===== config.mk =====
export PLATFORM = asap7
export DESIGN_NAME = fir_sample_feeder
export DESIGN_NICKNAME = d
export VERILOG_FILES = /design/src/rtl/fir_feed_pkg.sv /design/src/rtl/fir_feed_fifo.sv /design/src/rtl/fir_sample_feeder.sv
export SDC_FILE = /design/constraint.sdc
export NUM_CORES = 1
export LEC_CHECK = 0
export ABC_AREA = 1
export BUFFER_PORTS_ARGS = -buffer_cell BUFx3_ASAP7_75t_R
export CAP_MARGIN = 40
export CORE_UTILIZATION = 55
export CORNER = WC
export DETAILED_ROUTE_END_ITERATION = 16
export GPL_TIMING_DRIVEN = 0
export HOLD_SLACK_MARGIN = 2.0
export PLACE_DENSITY = 0.86
export SLEW_MARGIN = 10
export SYNTH_ARGS = -nofsm -noshare
export SYNTH_HDL_FRONTEND = slang
export SYNTH_HIERARCHICAL = 1
export SYNTH_MINIMUM_KEEP_SIZE = 0
export SYNTH_SLANG_ARGS = --single-unit

===== constraint.sdc =====
# times in ps, capacitances in fF
create_clock -name clk -period 790 [get_ports clk]
set_clock_uncertainty 10 [all_clocks]
set_input_delay 39.5 -clock clk [delete_from_list [all_inputs] [get_ports clk]]
set_output_delay 39.5 -clock clk [all_outputs]
set_load 5 [all_outputs]

===== src/rtl/fir_feed_pkg.sv =====
// Shared constants and types for the FIR sample feeder: FIR timing, FSM state
// encoding and the default sample type.
package fir_feed_pkg;

  localparam int FIR_TAPS   = 211;
  localparam int FIR_PERIOD = 2 * FIR_TAPS + 2;
  localparam int SAMPLE_W   = 16;

  typedef enum logic {
    ST_IDLE = 1'b0,
    ST_WAIT = 1'b1
  } feed_state_t;

  typedef logic signed [SAMPLE_W-1:0] sample_t;

  // Back-to-back issue spacing when the FIFO never runs dry.
  function automatic int issue_spacing();
    return FIR_PERIOD + 2;
  endfunction

endpackage


===== src/rtl/fir_feed_fifo.sv =====
// First-word-fall-through sample FIFO: the head is presented whenever the FIFO is
// non-empty, so a consumer can read and pop it on the same edge.
module fir_feed_fifo
  import fir_feed_pkg::*;
#(
  parameter int DATA_W = 16,
  parameter int DEPTH  = 16
) (
  input  logic                       clk,
  input  logic                       rst_n,
  input  logic                       push_i,
  input  logic                       pop_i,
  input  logic                       flush_i,
  input  logic signed [DATA_W-1:0]   wr_data_i,
  output logic signed [DATA_W-1:0]   head_o,
  output logic [$clog2(DEPTH):0]     level_o,
  output logic                       full_o,
  output logic                       empty_o
);

  localparam int AW = $clog2(DEPTH);
  localparam int LW = AW + 1;

  logic signed [DATA_W-1:0] mem_q [DEPTH];
  logic [AW-1:0]            wr_ptr_q, wr_ptr_d;
  logic [AW-1:0]            rd_ptr_q, rd_ptr_d;
  logic [LW-1:0]            level_q, level_d;
  logic                     do_push, do_pop;

  // Flush wins over a same-cycle push; a same-cycle pop still hands out the head.
  assign do_push = push_i && !full_o && !flush_i;
  assign do_pop  = pop_i && !empty_o;

  assign full_o  = (level_q == LW'(DEPTH));
  assign empty_o = (level_q == '0);
  assign level_o = level_q;
  assign head_o  = mem_q[rd_ptr_q];

  always_comb begin
    wr_ptr_d = wr_ptr_q;
    rd_ptr_d = rd_ptr_q;
    level_d  = level_q;
    if (flush_i) begin
      wr_ptr_d = '0;
      rd_ptr_d = '0;
      level_d  = '0;
    end else begin
      if (do_push) begin
        wr_ptr_d = wr_ptr_q + 1'b1;
      end
      if (do_pop) begin
        rd_ptr_d = rd_ptr_q + 1'b1;
      end
      unique case ({do_push, do_pop})
        2'b10:   level_d = level_q + 1'b1;
        2'b01:   level_d = level_q - 1'b1;
        default: level_d = level_q;
      endcase
    end
  end

  always_ff @(posedge clk) begin
    if (!rst_n) begin
      wr_ptr_q <= '0;
      rd_ptr_q <= '0;
      level_q  <= '0;
    end else begin
      wr_ptr_q <= wr_ptr_d;
      rd_ptr_q <= rd_ptr_d;
      level_q  <= level_d;
    end
  end

  always_ff @(posedge clk) begin
    if (do_push) begin
      mem_q[wr_ptr_q] <= wr_data_i;
    end
  end

  a_level_bound: assert property (@(posedge clk) disable iff (!rst_n)
    level_q <= LW'(DEPTH));

endmodule


===== src/rtl/fir_sample_feeder.sv =====
// Feeds a ready/valid sample stream into the serial-MAC FIR one sample per FIR run.
// Optional watchdog in WAIT enabled by defining FIR_FEED_TIMEOUT_EN.
module fir_sample_feeder
  import fir_feed_pkg::*;
#(
  parameter int IN_WIDTH       = 16,
  parameter int FIFO_DEPTH     = 16,
  parameter int TIMEOUT_CYCLES = 1024
) (
  input  logic                          clk,
  input  logic                          rst_n,
  input  logic signed [IN_WIDTH-1:0]    s_data,
  input  logic                          s_valid,
  output logic                          s_ready,
  output logic signed [IN_WIDTH-1:0]    fir_data,
  output logic                          fir_valid,
  input  logic                          fir_done,
  input  logic                          flush,
  output logic [$clog2(FIFO_DEPTH):0]   fifo_level,
  output logic                          busy,
  output logic                          timeout_err
);

  if ((FIFO_DEPTH < 2) || ((FIFO_DEPTH & (FIFO_DEPTH - 1)) != 0)) begin : g_bad_depth
    $error("FIFO_DEPTH must be a power of two and at least 2");
  end
  if (TIMEOUT_CYCLES <= FIR_PERIOD + 1) begin : g_bad_timeout
    $error("TIMEOUT_CYCLES must exceed one full FIR run");
  end

  feed_state_t                 state_q, state_d;
  logic signed [IN_WIDTH-1:0]  fir_data_q, fir_data_d;
  logic                        fir_valid_q, fir_valid_d;
  logic                        timeout_err_q, timeout_err_d;
  logic signed [IN_WIDTH-1:0]  fifo_head;
  logic                        fifo_full, fifo_empty;
  logic                        pop;
  logic                        wd_expire;

  fir_feed_fifo #(
    .DATA_W (IN_WIDTH),
    .DEPTH  (FIFO_DEPTH)
  ) u_fifo (
    .clk       (clk),
    .rst_n     (rst_n),
    .push_i    (s_valid),
    .pop_i     (pop),
    .flush_i   (flush),
    .wr_data_i (s_data),
    .head_o    (fifo_head),
    .level_o   (fifo_level),
    .full_o    (fifo_full),
    .empty_o   (fifo_empty)
  );

`ifdef FIR_FEED_TIMEOUT_EN
  localparam int CW = $clog2(TIMEOUT_CYCLES + 1);

  logic [CW-1:0] wd_cnt_q, wd_cnt_d;

  // Counter sits at zero in IDLE, so every entry into WAIT starts from zero.
  assign wd_cnt_d  = (state_q == ST_WAIT) ? wd_cnt_q + 1'b1 : '0;
  assign wd_expire = (state_q == ST_WAIT) && (wd_cnt_q == CW'(TIMEOUT_CYCLES - 1));

  always_ff @(posedge clk) begin
    if (!rst_n) begin
      wd_cnt_q <= '0;
    end else begin
      wd_cnt_q <= wd_cnt_d;
    end
  end
`else
  assign wd_expire = 1'b0;
`endif

  always_comb begin
    state_d       = state_q;
    fir_data_d    = fir_data_q;
    fir_valid_d   = 1'b0;
    timeout_err_d = timeout_err_q;
    pop           = 1'b0;
    unique case (state_q)
      ST_IDLE: begin
        if (!fifo_empty) begin
          pop         = 1'b1;
          fir_data_d  = fifo_head;
          fir_valid_d = 1'b1;
          state_d     = ST_WAIT;
        end
      end
      ST_WAIT: begin
        // A completion on the expiry edge beats the watchdog.
        if (fir_done) begin
          state_d = ST_IDLE;
        end else if (wd_expire) begin
          timeout_err_d = 1'b1;
          state_d       = ST_IDLE;
        end
      end
      default: state_d = ST_IDLE;
    endcase
  end

  always_ff @(posedge clk) begin
    if (!rst_n) begin
      state_q       <= ST_IDLE;
      fir_data_q    <= '0;
      fir_valid_q   <= 1'b0;
      timeout_err_q <= 1'b0;
    end else begin
      state_q       <= state_d;
      fir_data_q    <= fir_data_d;
      fir_valid_q   <= fir_valid_d;
      timeout_err_q <= timeout_err_d;
    end
  end

  assign s_ready     = !fifo_full;
  assign fir_data    = fir_data_q;
  assign fir_valid   = fir_valid_q;
  assign busy        = (state_q == ST_WAIT);
  assign timeout_err = timeout_err_q;

  a_single_pulse: assert property (@(posedge clk) disable iff (!rst_n)
    fir_valid |=> !fir_valid);

endmodule


=== Word-level counts from Yosys, hierarchy flattened ===
Memories as Yosys holds them, arrays and structs flattened. A register that Yosys moved wholly into a read port is not among the register bits.
Index checks and enable logic that the tools add are counted.
Widths: inputs -> output; s select.

* Mux-type cells: 7
* Eq/ne operators: 3
* Bitwise logic cells: 3
* $add $sub $neg: 4
* Reduce and logical (&&, ||, !) cells: 11

{| class="wikitable"
|+ Operators with widths
! kind !! number
|-
| $pmux 5 s2 || 1
|-
| $add 4x1->4 const B || 2
|-
| $add 5x1->5 const B || 1
|-
| $eq 5x5->1 const B || 1
|-
| $logic_not 5->1 || 1
|-
| $mux 1 || 5
|-
| $sub 5x1->5 const B || 1
|-
| $logic_not 1->1 || 4
|-
| $logic_and 1x1->1 || 3
|-
| $not 1->1 || 3
|-
| $eq 2x1->1 const B || 1
|-
| $eq 2x2->1 const B || 1
|-
| $pmux 1 s2 || 1
|-
| $reduce_and 2->1 || 1
|-
| $reduce_bool 2->1 || 1
|-
| $reduce_or 2->1 || 1
|}

* Word-level logic and storage cells: 34
* Input bits: 21
* Output and inout bits: 25
* Memories kept: 1
* Bits in writable memories: 256
* Bits in registers: 15

{| class="wikitable"
|+ Memories
! memory !! depth !! width !! read ports !! clocked after memory_dff !! write ports !! line !! source
|-
| u_fifo.mem_q || 16 || 16 || 1 || 1 || 1 || fir_feed_fifo.sv:24 || <nowiki>logic signed [DATA_W-1:0] mem_q [DEPTH];</nowiki>
|}

=== Longest topological paths before layout ===
Gate-level depths: netlist (run 1).

* Word-level depth: 6
* Depth in mapped cells: 16
* Gate-level depth less buffers: 15

=== Hierarchy ===
Netlist (run 1), hierarchy kept.

{| class="wikitable"
|+ Modules (own cells, without submodules)
! module !! cells each !! area an instance (µm²) !! seq. area each (µm²) !! times used
|-
| fir_feed_fifo || 1,594 || 198.930 || 79.607 || 1
|-
| fir_sample_feeder || 101 || 15.017 || 5.249 || 1
|}

=== Worst setup path before layout (run 1) ===
No wires, ideal clock.

* Path kind: reg-to-reg
* From: reg u_fifo.level_q[3] (netlist: u_fifo/level_o[3])
* To: reg u_fifo.level_q[3] (netlist: u_fifo/level_o[3])
* Path slack: 67.9 ps
* Arrival time: 682.8 ps
* Period minus slack after synthesis: 722.1 ps
* Cell stages (with the launch flop): 17
* Data required time: 750.7 ps
* Path buffers: 1
* Setup time: 29.3 ps
* Cell sequence: DFFHQNx1 -> AND2x2 -> NAND2x1 -> NOR2x1 -> BUFx12f -> INVx11 -> NAND2x1 -> INVx1 -> OAI21x1 -> NOR2x1 -> FAx1 -> INVx1 -> FAx1 -> XOR2x2 -> OAI21x1 -> OA21x2 -> NOR2x1

* Cells in the longest elaborated chain, start to end: 6
* Elaborated cells between the ends (all ways): 15
* Those cells by class: 2 x add/sub; 3 x eq/ne; 3 x mux; 7 x reduce/logical

{| class="wikitable"
|+ Ends and longest elaborated chain
! what !! line !! source
|-
| start: declaration || fir_feed_fifo.sv:27 || <nowiki>logic [LW-1:0] level_q, level_d;</nowiki>
|-
| start signal: assignment || fir_feed_fifo.sv:70 || <nowiki>level_q <= level_d;</nowiki>
|-
| $logic_not 5->1 * || fir_feed_fifo.sv:35 || <nowiki>assign empty_o = (level_q == '0);</nowiki>
|-
| net fifo_empty || fir_sample_feeder.sv:36 || <nowiki>logic fifo_full, fifo_empty;</nowiki>
|-
| $mux 1 || fir_sample_feeder.sv:84 || <nowiki>if (!fifo_empty) begin</nowiki>
|-
| $mux 1 || - ||
|-
| $logic_and 1x1->1 * || fir_feed_fifo.sv:32 || <nowiki>assign do_pop = pop_i && !empty_o;</nowiki>
|-
| $eq 2x1->1 or $eq 2x2->1 (tied branches) || fir_feed_fifo.sv:54 || <nowiki>unique case ({do_push, do_pop})</nowiki>
|-
| $pmux 5 s2 or $reduce_bool 2->1 (tied branches) || - ||
|}

The timed path passes the listed nets; every way through them passes the cells marked *.
A chain may end at the register's enable or synchronous reset.

=== Final worst setup path (run 1) ===
* From: reg u_fifo.level_q[2] (netlist: u_fifo/level_o[2])
* To: reg u_fifo.level_q[3] (netlist: u_fifo/level_o[3])

The elaborated chain is that of the path after synthesis.

==> run summary, run 1 <==
Outcome
• run status: finished, final reports clean

Layout
• total inserted antenna cells: 0
• post-layout net count: 1865
• most common cell after layout, fill and taps aside: AO21x1
• share of layout cells above drive strength 1: 22.0%
• most frequent cells in the layout: AO21x1, OAI21x1, DFFHQNx1
• Area Overhead vs Synth: 9.92%
• final cell utilization of the core: 61.5%
• Filler Cell Count: 1796

Clock network
• CTS tree: done
• number of sinks driven by the clock tree: 291
• CTS H-tree lvls: 2
• number of buffers created by CTS: 36
• Max clock buf depth: 3
• insertion delay of the later-clocked pin in the worst-skew pair: 143 ps
• CTS clock-pin slew for the worst setup and hold paths: 23 ps
• clock root buffer master: BUFx4

Drt
• average vias per placed instance: 7.82
• drc violations: 0
• post-detailed-route count of antenna-violating nets: 0
• initial drt markers: 283
• average routed wire per standard cell: 2.51 um
• Post-Route WL: 5.05 mm
• vias after detailed routing: 15724
• drt first pass iters: 4

Yosys
• Synth Warn #: 33
• syn_area_per_cell: 0.126 um^2
• post-synth net total: 1718
• netlist area before placement: 214 um^2
• part of the Yosys area used for sequential elements: 39.7%
• Yosys reg bits: 291
• distinct cell type count after synthesis: 31
• count of mapped cells out of synthesis: 1695

Critical path
• logic depth of the worst register-to-register path: 16
• worst reg2reg path endpoint: u_fifo/level_o[3]$_SDFFE_PP0P_
• FF-to-FF Start: u_fifo/level_o[2]$_SDFFE_PP0P_
• crit path max-delay cell type: DFFHQNx1
• setup slack on the worst flop-to-flop path: 17 ps
• arrival time worst endpoint: 891 ps
• maximum cell stage delay along the critical path: 111 ps
• nature of the critical path endpoint: register
• crit-path cells: AND2x2 > NAND2x1 > NOR2x2 > BUFx12f > INVx11 > NAND2x1 > INVx1 > OAI21x1 > NOR2x1 > FAx1 > INVx1 > FAx1 > XOR2x2 > OAI21x1 > OA21x2 > NOR2x1
• cell type group with the largest total delay on the critical path: simple AND/OR/NAND/NOR gates
• Data required, critical path: 908 ps
• buffer and inverter count on the worst path: 4
• Crit Path Category: reg -> reg
• largest fanout on the critical path: 8
• crit start category: register

Min path
• hold path startpoint: flush
• instance count along the most critical hold path: 7
• Worst Hold End: u_fifo/level_o[3]$_SDFFE_PP0P_
• type of the most critical hold path: in -> reg

STA
• max-slew violation total from the final report: 0
• endpoints failing hold: 0
• remaining max-slew budget at the tightest pin: 24.2%
• Final min period: 773 ps
• slew at the pin with the worst max-slew slack: 242 ps
• peak clock frequency supported by timing: 1.29 GHz
• share of the clock period used by the worst path: 97.8%
• Final setup violation count: 0
• RSZ-0062 raised after global routing: no

Power and ir drop
• power density over cell area: 3400 mW/mm^2
• Leakage: 3330 nW
• peak ir drop on the vdd network: 0.00163 V
• Final Total Pwr: 0.000799 W

Floorplan
• core region area: 382 um^2
• overall die width: 21.7 um
• vertical die dimension: 21.7 um
• area of the die: 472 um^2
• Initial Utilization: 56.0%
• row cnt: 72
• number of primary I/O pins: 46

GRT
• first-pass GRT wire length: 7.59 mm
• pin count of the biggest net entering global routing: 12
• Overall Global Routing Usage: 12.7%
• Remaining Overflow, GRT: 0
• vias in the first global route: 13944

Flow run
• maxcap violations: 0

Place
• final RePlAce weighted congestion: 0.631
• number of buffers added on ports: 28
• DP HPWL: 3.80 mm

-- layout make-up --
cell class              count  area, um^2  area share, %
clock inverters             2       0.146         0.0620
well taps                 144        4.20           1.79
clock buffers              60        8.44           3.59
repair buffers            109        8.35           3.55
multi-input cells        1037         105           44.7
flip-flops and latches    291        84.9           36.1
inverters                 219        10.3           4.36
plain buffers             147        13.7           5.82
tie cells                   1      0.0437         0.0186
-- registers in the layout, summed over array words and instances (netlist names), named ones only --
signal	cells
u_fifo/wr_ptr_q	4
fir_data	16
u_fifo/rd_ptr_q	4
u_fifo/level_o	5
u_fifo/mem_q	256
busy	1
fir_valid	1
-- per-stage QoR --
| stage | cell area, um^2 | hold slack, ps | TNS (ps) | cells | setup WS [ps] |
|---|---|---|---|---|---|
| detailed placement | 221 | 70.1 | -40.6 | 1867 | -40.6 |
| global route | 235 | 6.75 | 0 | 2010 | 1.36 |
| finish | 235 | 12.1 | 0 | 2010 | 17.2 |
| CTS | 235 | 8.63 | 0 | 2006 | 10.9 |
| floorplan | 214 | 45.7 | 0 | 1695 | 67.9 |
| global placement | 221 | 70.2 | -23.4 | 1867 | -23.4 |
-- layer usage --
metal | wire, um | track usage, %
M6 | 3 | 0.0132
M7 | 7 | 0.154
M2 | 1660 | 29.1
M5 | 148 | 2.71
M4 | 767 | 3.50
M3 | 2460 | 26.3
-- synth_stat cells --
library cell	number	area [um^2]
INVx11	2	0.379
AND2x2	26	2.27
AO21x1	356	31.1
NOR3x1	1	0.160
OAI21x1	341	39.8
NOR2x2	2	0.292
OR2x2	2	0.175
INVx1	205	8.97
FAx1	2	0.408
AOI211x1	1	0.175
DFFHQNx1	291	84.9
NOR2x1	140	12.2
OAI22x1	16	2.33
BUFx4	8	0.816
NAND3x1	17	2.73
BUFx3	27	2.36
NAND2x1	27	2.36
TIELOx1	1	0.0437
XNOR2x2	1	0.160
NAND2x2	5	0.729
OR3x1	11	0.962
AOI21x1	23	2.68
XOR2x2	2	0.321
AND3x1	25	2.19
OA21x2	39	3.98
BUFx6f	5	0.729
BUFx2	95	6.93
INVx3	11	0.802
BUFx12f	10	2.62
INVx6	1	0.117
BUFx4f	2	0.233
-- worst min-delay path, stage by stage --
cell and delay [ps]:
BUFx2 19, BUFx3 21, INVx1 12, AND2x2 30, INVx1 23, AO21x1 28, NOR2x1 12
-- logic make-up (layout without fill, tap and decap cells) --
| group | after synthesis | in the layout | synth area share, % |
|---|---|---|---|
| buf+inv | 366 | 537 | 11.2 |
| other cells | 1 | 1 | 0.0204 |
| compound gates | 776 | 776 | 37.4 |
| flops | 291 | 291 | 39.7 |
| simple gates | 256 | 256 | 11.3 |
| fa+ha+maj | 2 | 2 | 0.191 |
| xor+xnor | 3 | 3 | 0.225 |
-- worst max path at each step --
stage                                   startpoint                        endpoint  cells after the start
floorplan           u_fifo/level_o[3]$_SDFFE_PP0P_  u_fifo/level_o[3]$_SDFFE_PP0P_                     16
global placement    u_fifo/level_o[3]$_SDFFE_PP0P_  u_fifo/level_o[3]$_SDFFE_PP0P_                     16
detailed placement  u_fifo/level_o[3]$_SDFFE_PP0P_  u_fifo/level_o[3]$_SDFFE_PP0P_                     16
CTS                 u_fifo/level_o[3]$_SDFFE_PP0P_  u_fifo/level_o[3]$_SDFFE_PP0P_                     16
global route        u_fifo/level_o[2]$_SDFFE_PP0P_  u_fifo/level_o[3]$_SDFFE_PP0P_                     16
finish              u_fifo/level_o[2]$_SDFFE_PP0P_  u_fifo/level_o[3]$_SDFFE_PP0P_                     16
-- power breakdown --
| part | internal, W | switching, W | total (W) |
|---|---|---|---|
| clock network | 0.000152 | 0.000122 | 0.000274 |
| registers | 0.000370 | 0.00000914 | 0.000380 |
| logic | 0.0000585 | 0.0000841 | 0.000145 |
| total | 0.000581 | 0.000215 | 0.000799 |
-- timing repair --
action,CTS,global route
hold buffers,76,0
endpoints found under the hold margin,125,0
pin swaps,0,0
gates resized for setup,0,2
setup buffers,1,4
endpoints found under the setup margin,2,1
Note: power is estimated with default switching activity, not from simulation.
==> inputs of run 2 (changes only) <==
BUFFER_PORTS_ARGS = unset   (was -buffer_cell BUFx3_ASAP7_75t_R)
CORE_UTILIZATION = 60   (was 55)
DONT_BUFFER_PORTS = 1   (was unset)
PLACE_DENSITY = 0.9   (was 0.86)
clock period = 730 ps   (was 790 ps; I/O delays follow)
==> run 2 against run 1 <==
Net effect:
- design area fell by 0.48%
- die area decreased by 7.6%
- clock power grew 18%
==> run summary, run 2 (same netlist as run 1, synthesis figures left out) <==
GRT
• Overall Global Routing Usage: 14.0%
• pin count of the biggest net entering global routing: 12
• Remaining Overflow, GRT: 0
• vias in the first global route: 14205
• first-pass GRT wire length: 7.63 mm

STA
• setup slack after layout: 40.2 ps
• peak clock frequency supported by timing: 1.45 GHz
• Setup Total Neg Slack: 0 ps
• slew at the pin with the worst max-slew slack: 221 ps
• share of the clock period used by the worst path: 94.5%
• tightest hold margin: 14.9 ps
• RSZ-0062 raised after global routing: no
• endpoints failing hold: 0
• remaining max-slew budget at the tightest pin: 31.0%
• max-slew violation total from the final report: 0
• Final setup violation count: 0
• Final min period: 690 ps

Clock network
• clock root buffer master: BUFx4
• Max clock buf depth: 3
• CTS H-tree lvls: 2
• insertion delay of the later-clocked pin in the worst-skew pair: 140 ps
• number of buffers created by CTS: 37
• number of sinks driven by the clock tree: 291
• CTS clock-pin slew for the worst setup and hold paths: 23 ps
• CTS tree: done

Min path
• Worst Hold End: u_fifo/mem_q[10][10]$_DFFE_PP_
• type of the most critical hold path: in -> reg
• hold path startpoint: s_data[10]
• instance count along the most critical hold path: 5

Power and ir drop
• combinational cell fraction of total power: 17.0%
• power density over cell area: 3780 mW/mm^2
• Leakage: 3290 nW
• power dissipated by switching net loads: 0.000235 W
• cell internal power dissipation: 0.000647 W
• peak ir drop on the vdd network: 0.00130 V
• share of power burned in registers: 46.4%
• power share of the clock group: 36.6%
• Net Sw Frac: 26.5%

Layout
• final cell count without fillers: 1986
• final instance area: 234 um^2
• most common cell after layout, fill and taps aside: AO21x1
• register cell area after layout: 84.9 um^2
• Area Overhead vs Synth: 9.38%
• top register by number of flip-flops: u_fifo/mem_q
• Filler Cell Count: 1528
• post-layout net count: 1843
• number of flip-flops in the largest register: 256
• most frequent cells in the layout: AO21x1, OAI21x1, DFFHQNx1
• share of layout cells above drive strength 1: 21.3%
• total inserted antenna cells: 0
• multi-input gate area in the final layout: 105 um^2

Critical path
• Data required, critical path: 840 ps
• maximum cell stage delay along the critical path: 81 ps
• Crit Path Category: reg -> reg
• FF-to-FF Start: u_fifo/level_o[0]$_SDFFE_PP0P_
• nature of the critical path endpoint: register
• arrival time worst endpoint: 800 ps
• cell type group with the largest total delay on the critical path: simple AND/OR/NAND/NOR gates
• logic depth of the worst register-to-register path: 16
• crit path max-delay cell type: DFFHQNx1
• crit start category: register
• buffer and inverter count on the worst path: 4
• setup slack on the worst flop-to-flop path: 40 ps
• worst reg2reg path endpoint: u_fifo/level_o[3]$_SDFFE_PP0P_
• crit-path cells: AND2x2 > NAND2x1 > NOR2x2 > BUFx12f > INVx11 > NAND2x1 > INVx2 > OAI21x1 > NOR2x1 > FAx1 > INVx1 > FAx1 > XOR2x2 > OAI21x1 > OA21x2 > NOR2x1
• largest fanout on the critical path: 8

Drt
• average routed wire per standard cell: 2.57 um
• drt first pass iters: 5
• Post-Route WL: 5.10 mm
• average vias per placed instance: 7.98
• vias after detailed routing: 15844
• initial drt markers: 327
• post-detailed-route count of antenna-violating nets: 0
• drc violations: 0

Place
• placed standard-cell area: 218 um^2
• DP HPWL: 3.77 mm
• number of buffers added on ports: 0
• post-placement worst setup slack: -95.7 ps
• Placed Cells: 1833
• final RePlAce weighted congestion: 0.612

Floorplan
• core region area: 351 um^2
• Initial Utilization: 60.9%
• row cnt: 69
• number of primary I/O pins: 46
• vertical die dimension: 20.9 um
• overall die width: 20.9 um
• area of the die: 436 um^2

Outcome
• run status: finished, final reports clean

Flow run
• maxcap violations: 0

## run 2: cell count changes in the layout (fill, tap and decap cells not counted), sizes merged
cell	before	now
BUF	316	298
## run 2: worst max-delay path by stage
stage,cells past startpoint,to,slack [ps],startpoint
detailed placement,16,u_fifo/level_o[3]$_SDFFE_PP0P_,-96,u_fifo/level_o[3]$_SDFFE_PP0P_
CTS,16,u_fifo/level_o[3]$_SDFFE_PP0P_,12,u_fifo/level_o[0]$_SDFFE_PP0P_
floorplan,16,u_fifo/level_o[3]$_SDFFE_PP0P_,8,u_fifo/level_o[3]$_SDFFE_PP0P_
finish,16,u_fifo/level_o[3]$_SDFFE_PP0P_,40,u_fifo/level_o[0]$_SDFFE_PP0P_
global route,16,u_fifo/level_o[3]$_SDFFE_PP0P_,7,u_fifo/level_o[0]$_SDFFE_PP0P_
global placement,16,u_fifo/level_o[3]$_SDFFE_PP0P_,-83,u_fifo/level_o[3]$_SDFFE_PP0P_
## run 2: power by group through the flow
stage	registers, W	logic (W)	clock network [W]
2_1_floorplan	0.000423	0.000125	0
3_3_place_gp	0.000423	0.000140	0
5_1_grt	0.000411	0.000156	0.000335
3_5_place_dp	0.000424	0.000142	0
6_report	0.000411	0.000151	0.000323
4_1_cts	0.000411	0.000149	0.000321
## run 2: layout make-up
cell class | instances | share of cell area (%)
sequential | 291 | 36.3
tie | 1 | 0.0187
clock buffer | 65 | 4.07
buffer | 147 | 5.85
timing repair buffer | 86 | 2.68
tap | 138 | 1.72
inverter | 219 | 4.39
clock inverter | 2 | 0.0748
multi-input combinational | 1037 | 44.9
## run 2: per-layer routing
metal  wire length (um)  GRT usage [%]
M5                  144           3.00
M6                    3              0
M7                    0              0
M3                 2580           30.0
M2                 1590           31.4
M4                  790           3.07
## run 2: what timing repair did
action,CTS,global route
cloned,0,0
setup buffers,6,0
resized for setup,0,2
setup endpoints to repair,3,2
hold endpoints to repair,135,2
hold buffers,79,1
## run 2: stage by stage
stage	utilization, %	power, W
floorplan	-	0.000547
global placement	62.1	0.000563
finish	66.7	0.000885
CTS	66.6	0.000881
global route	66.7	0.000902
detailed placement	62.1	0.000566
## run 2: tightest hold or removal path, delay by kind of cell
| kind | cells | cell delay, ps |
|---|---|---|
| compound gates | 1 | 34 |
| buf+inv | 4 | 115 |
==> inputs of run 3 (changes only) <==
CORE_MARGIN = 1.2   (was unset)
MAX_ROUTING_LAYER = M5   (was unset)
PLACE_DENSITY = unset   (was 0.9)
PLACE_DENSITY_LB_ADDON = 0.3   (was unset)
==> run 3 against run 2 <==
Net effect:
- fmax fell by 0.45%
- first-iteration DRC count fell by 12%
- clock power shrank 4%
- critical path depth unchanged
- global-route usage rose by 3.6 points
- via count decreased by 1.7%
- sequential cell count stayed put
- design area shrank 0.16%
- register-to-register slack got worse by 3 ps
- combinational power hardly changed
- power shrank 1.4%
- critical path type unchanged
==> run summary, run 3 (same netlist as run 1, synthesis figures left out) <==
Layout
• final instance area: 234 um^2
• total inserted antenna cells: 0
• post-layout net count: 1846
• final cell count without fillers: 1986
• top register by number of flip-flops: u_fifo/mem_q
• share of layout cells above drive strength 1: 21.3%
• multi-input gate area in the final layout: 105 um^2
• most common cell after layout, fill and taps aside: AO21x1
• Filler Cell Count: 1784
• Area Overhead vs Synth: 9.21%
• register cell area after layout: 84.9 um^2
• most frequent cells in the layout: AO21x1, OAI21x1, DFFHQNx1
• number of flip-flops in the largest register: 256

Min path
• Worst Hold End: u_fifo/level_o[1]$_SDFFE_PP0P_
• hold path startpoint: flush
• instance count along the most critical hold path: 7
• type of the most critical hold path: in -> reg

Drt
• initial drt markers: 287
• average routed wire per standard cell: 2.58 um
• amount of wire on M3 after detailed routing: 2.57 mm
• drt first pass iters: 4
• Post-Route WL: 5.12 mm
• drc violations: 0
• post-detailed-route count of antenna-violating nets: 0
• routed length on M2: 1.76 mm
• length of routed M4 wiring: 670 um
• vias after detailed routing: 15567
• average vias per placed instance: 7.84

Critical path
• FF-to-FF Start: u_fifo/level_o[3]$_SDFFE_PP0P_
• arrival time worst endpoint: 813 ps
• largest fanout on the critical path: 8
• maximum cell stage delay along the critical path: 81 ps
• setup slack on the worst flop-to-flop path: 37 ps
• worst reg2reg path endpoint: u_fifo/level_o[3]$_SDFFE_PP0P_
• nature of the critical path endpoint: register
• crit-path cells: AND2x2 > NAND2x1 > NOR2x2 > BUFx12f > INVx11 > NAND2x1 > INVx2 > OAI21x1 > NOR2x1 > FAx1 > INVx1 > FAx1 > XOR2x2 > OAI21x1 > OA21x2 > NOR2x1
• logic depth of the worst register-to-register path: 16
• crit path max-delay cell type: DFFHQNx1
• crit start category: register
• Crit Path Category: reg -> reg
• Data required, critical path: 850 ps

STA
• Final setup violation count: 0
• max-slew violation total from the final report: 0
• peak clock frequency supported by timing: 1.44 GHz
• remaining max-slew budget at the tightest pin: 25.5%
• slew at the pin with the worst max-slew slack: 238 ps
• Final min period: 693 ps
• endpoints failing hold: 0
• RSZ-0062 raised after global routing: no
• share of the clock period used by the worst path: 94.9%

Clock network
• clock root buffer master: BUFx4
• CTS tree: done
• Max clock buf depth: 3
• CTS clock-pin slew for the worst setup and hold paths: 24 ps
• insertion delay of the later-clocked pin in the worst-skew pair: 145 ps
• CTS H-tree lvls: 2
• number of sinks driven by the clock tree: 291
• number of buffers created by CTS: 37

Place
• DP HPWL: 3.84 mm
• Placed Cells: 1833
• placed standard-cell area: 218 um^2
• final RePlAce weighted congestion: 0.704
• number of buffers added on ports: 0

GRT
• first-pass GRT wire length: 7.66 mm
• pin count of the biggest net entering global routing: 12
• vias in the first global route: 13832
• Remaining Overflow, GRT: 0
• Overall Global Routing Usage: 17.5%

Floorplan
• row cnt: 69
• overall die width: 21.3 um
• number of primary I/O pins: 46
• area of the die: 453 um^2
• core region area: 350 um^2
• vertical die dimension: 21.3 um
• Initial Utilization: 61.1%

Power and ir drop
• power density over cell area: 3730 mW/mm^2
• peak ir drop on the vdd network: 0.00125 V
• Leakage: 3280 nW

Outcome
• run status: finished, final reports clean

Flow run
• maxcap violations: 0

[run 3: final cells by class]
class	count	area share [%]
Buffer	147	5.86
Clock buffer	61	3.81
Clock inverter	3	0.0936
Inverter	219	4.40
Multi-Input combinational cell	1037	45.0
Sequential cell	291	36.3
Tap cell	138	1.72
Tie cell	1	0.0187
Timing Repair Buffer	89	2.78
[run 3: layer usage]
metal | GRT usage [%] | vias up | part of all wire [%]
M1 | - | 5839 | -
M2 | 30.6 | 8494 | 34
M3 | 28.6 | 1123 | 50
M4 | 3.89 | 111 | 13
M5 | 2.19 | 0 | 2.2
M6 | - | 0 | 0
M7 | - | - | 0
[run 3: worst max path at each step]
| stage | start | endpoint | cells past startpoint |
|---|---|---|---|
| 4_1_cts | u_fifo/level_o[2]$_SDFFE_PP0P_ | u_fifo/level_o[3]$_SDFFE_PP0P_ | 16 |
| 3_5_place_dp | u_fifo/level_o[3]$_SDFFE_PP0P_ | u_fifo/level_o[3]$_SDFFE_PP0P_ | 16 |
| 5_1_grt | u_fifo/level_o[3]$_SDFFE_PP0P_ | u_fifo/level_o[3]$_SDFFE_PP0P_ | 16 |
| 3_3_place_gp | u_fifo/level_o[3]$_SDFFE_PP0P_ | u_fifo/level_o[3]$_SDFFE_PP0P_ | 16 |
| 6_report | u_fifo/level_o[3]$_SDFFE_PP0P_ | u_fifo/level_o[3]$_SDFFE_PP0P_ | 16 |
| 2_1_floorplan | u_fifo/level_o[3]$_SDFFE_PP0P_ | u_fifo/level_o[3]$_SDFFE_PP0P_ | 16 |
[run 3: timing repair]
item                                   CTS  global route
setup buffers                            6             0
hold buffers                            80             3
endpoints found under the hold margin  192             4
setup endpoints to repair                3             2
gates resized for setup                  0             2
[run 3: worst max-delay path, delay by kind of cell (launching register included)]
family / cells / cell delay, ps
AND/OR/NAND/NOR: 6 / 212
buffers and inverters: 4 / 133
adder cells (fa/ha/maj): 2 / 92
flip-flops: 1 / 81
AO/OA/AOI/OAI: 3 / 75
XOR/XNOR: 1 / 65
[run 3: metrics by stage]
| stage | util (%) | TNS (ps) | hold slack, ps | setup WS (ps) | power, W |
|---|---|---|---|---|---|
| 2_1_floorplan | - | 0 | 42.7 | 7.88 | 0.000547 |
| 3_3_place_gp | 62.3 | -188 | 46.7 | -91.6 | 0.000565 |
| 3_5_place_dp | 62.3 | -213 | 47.3 | -101 | 0.000566 |
| 4_1_cts | 66.7 | 0 | 5.71 | 13.9 | 0.000870 |
| 5_1_grt | 66.7 | 0 | 2.12 | 7.74 | 0.000892 |
| 6_report | 66.7 | 0 | 12.0 | 37.1 | 0.000873 |
[run 3: report_power, final]
part / total [W] / switching (W) / internal [W]
Sequential: 0.000411 / 0.00000913 / 0.000401
Clock: 0.000311 / 0.000134 / 0.000176
Combinational: 0.000151 / 0.0000902 / 0.0000588
Total: 0.000873 / 0.000233 / 0.000636
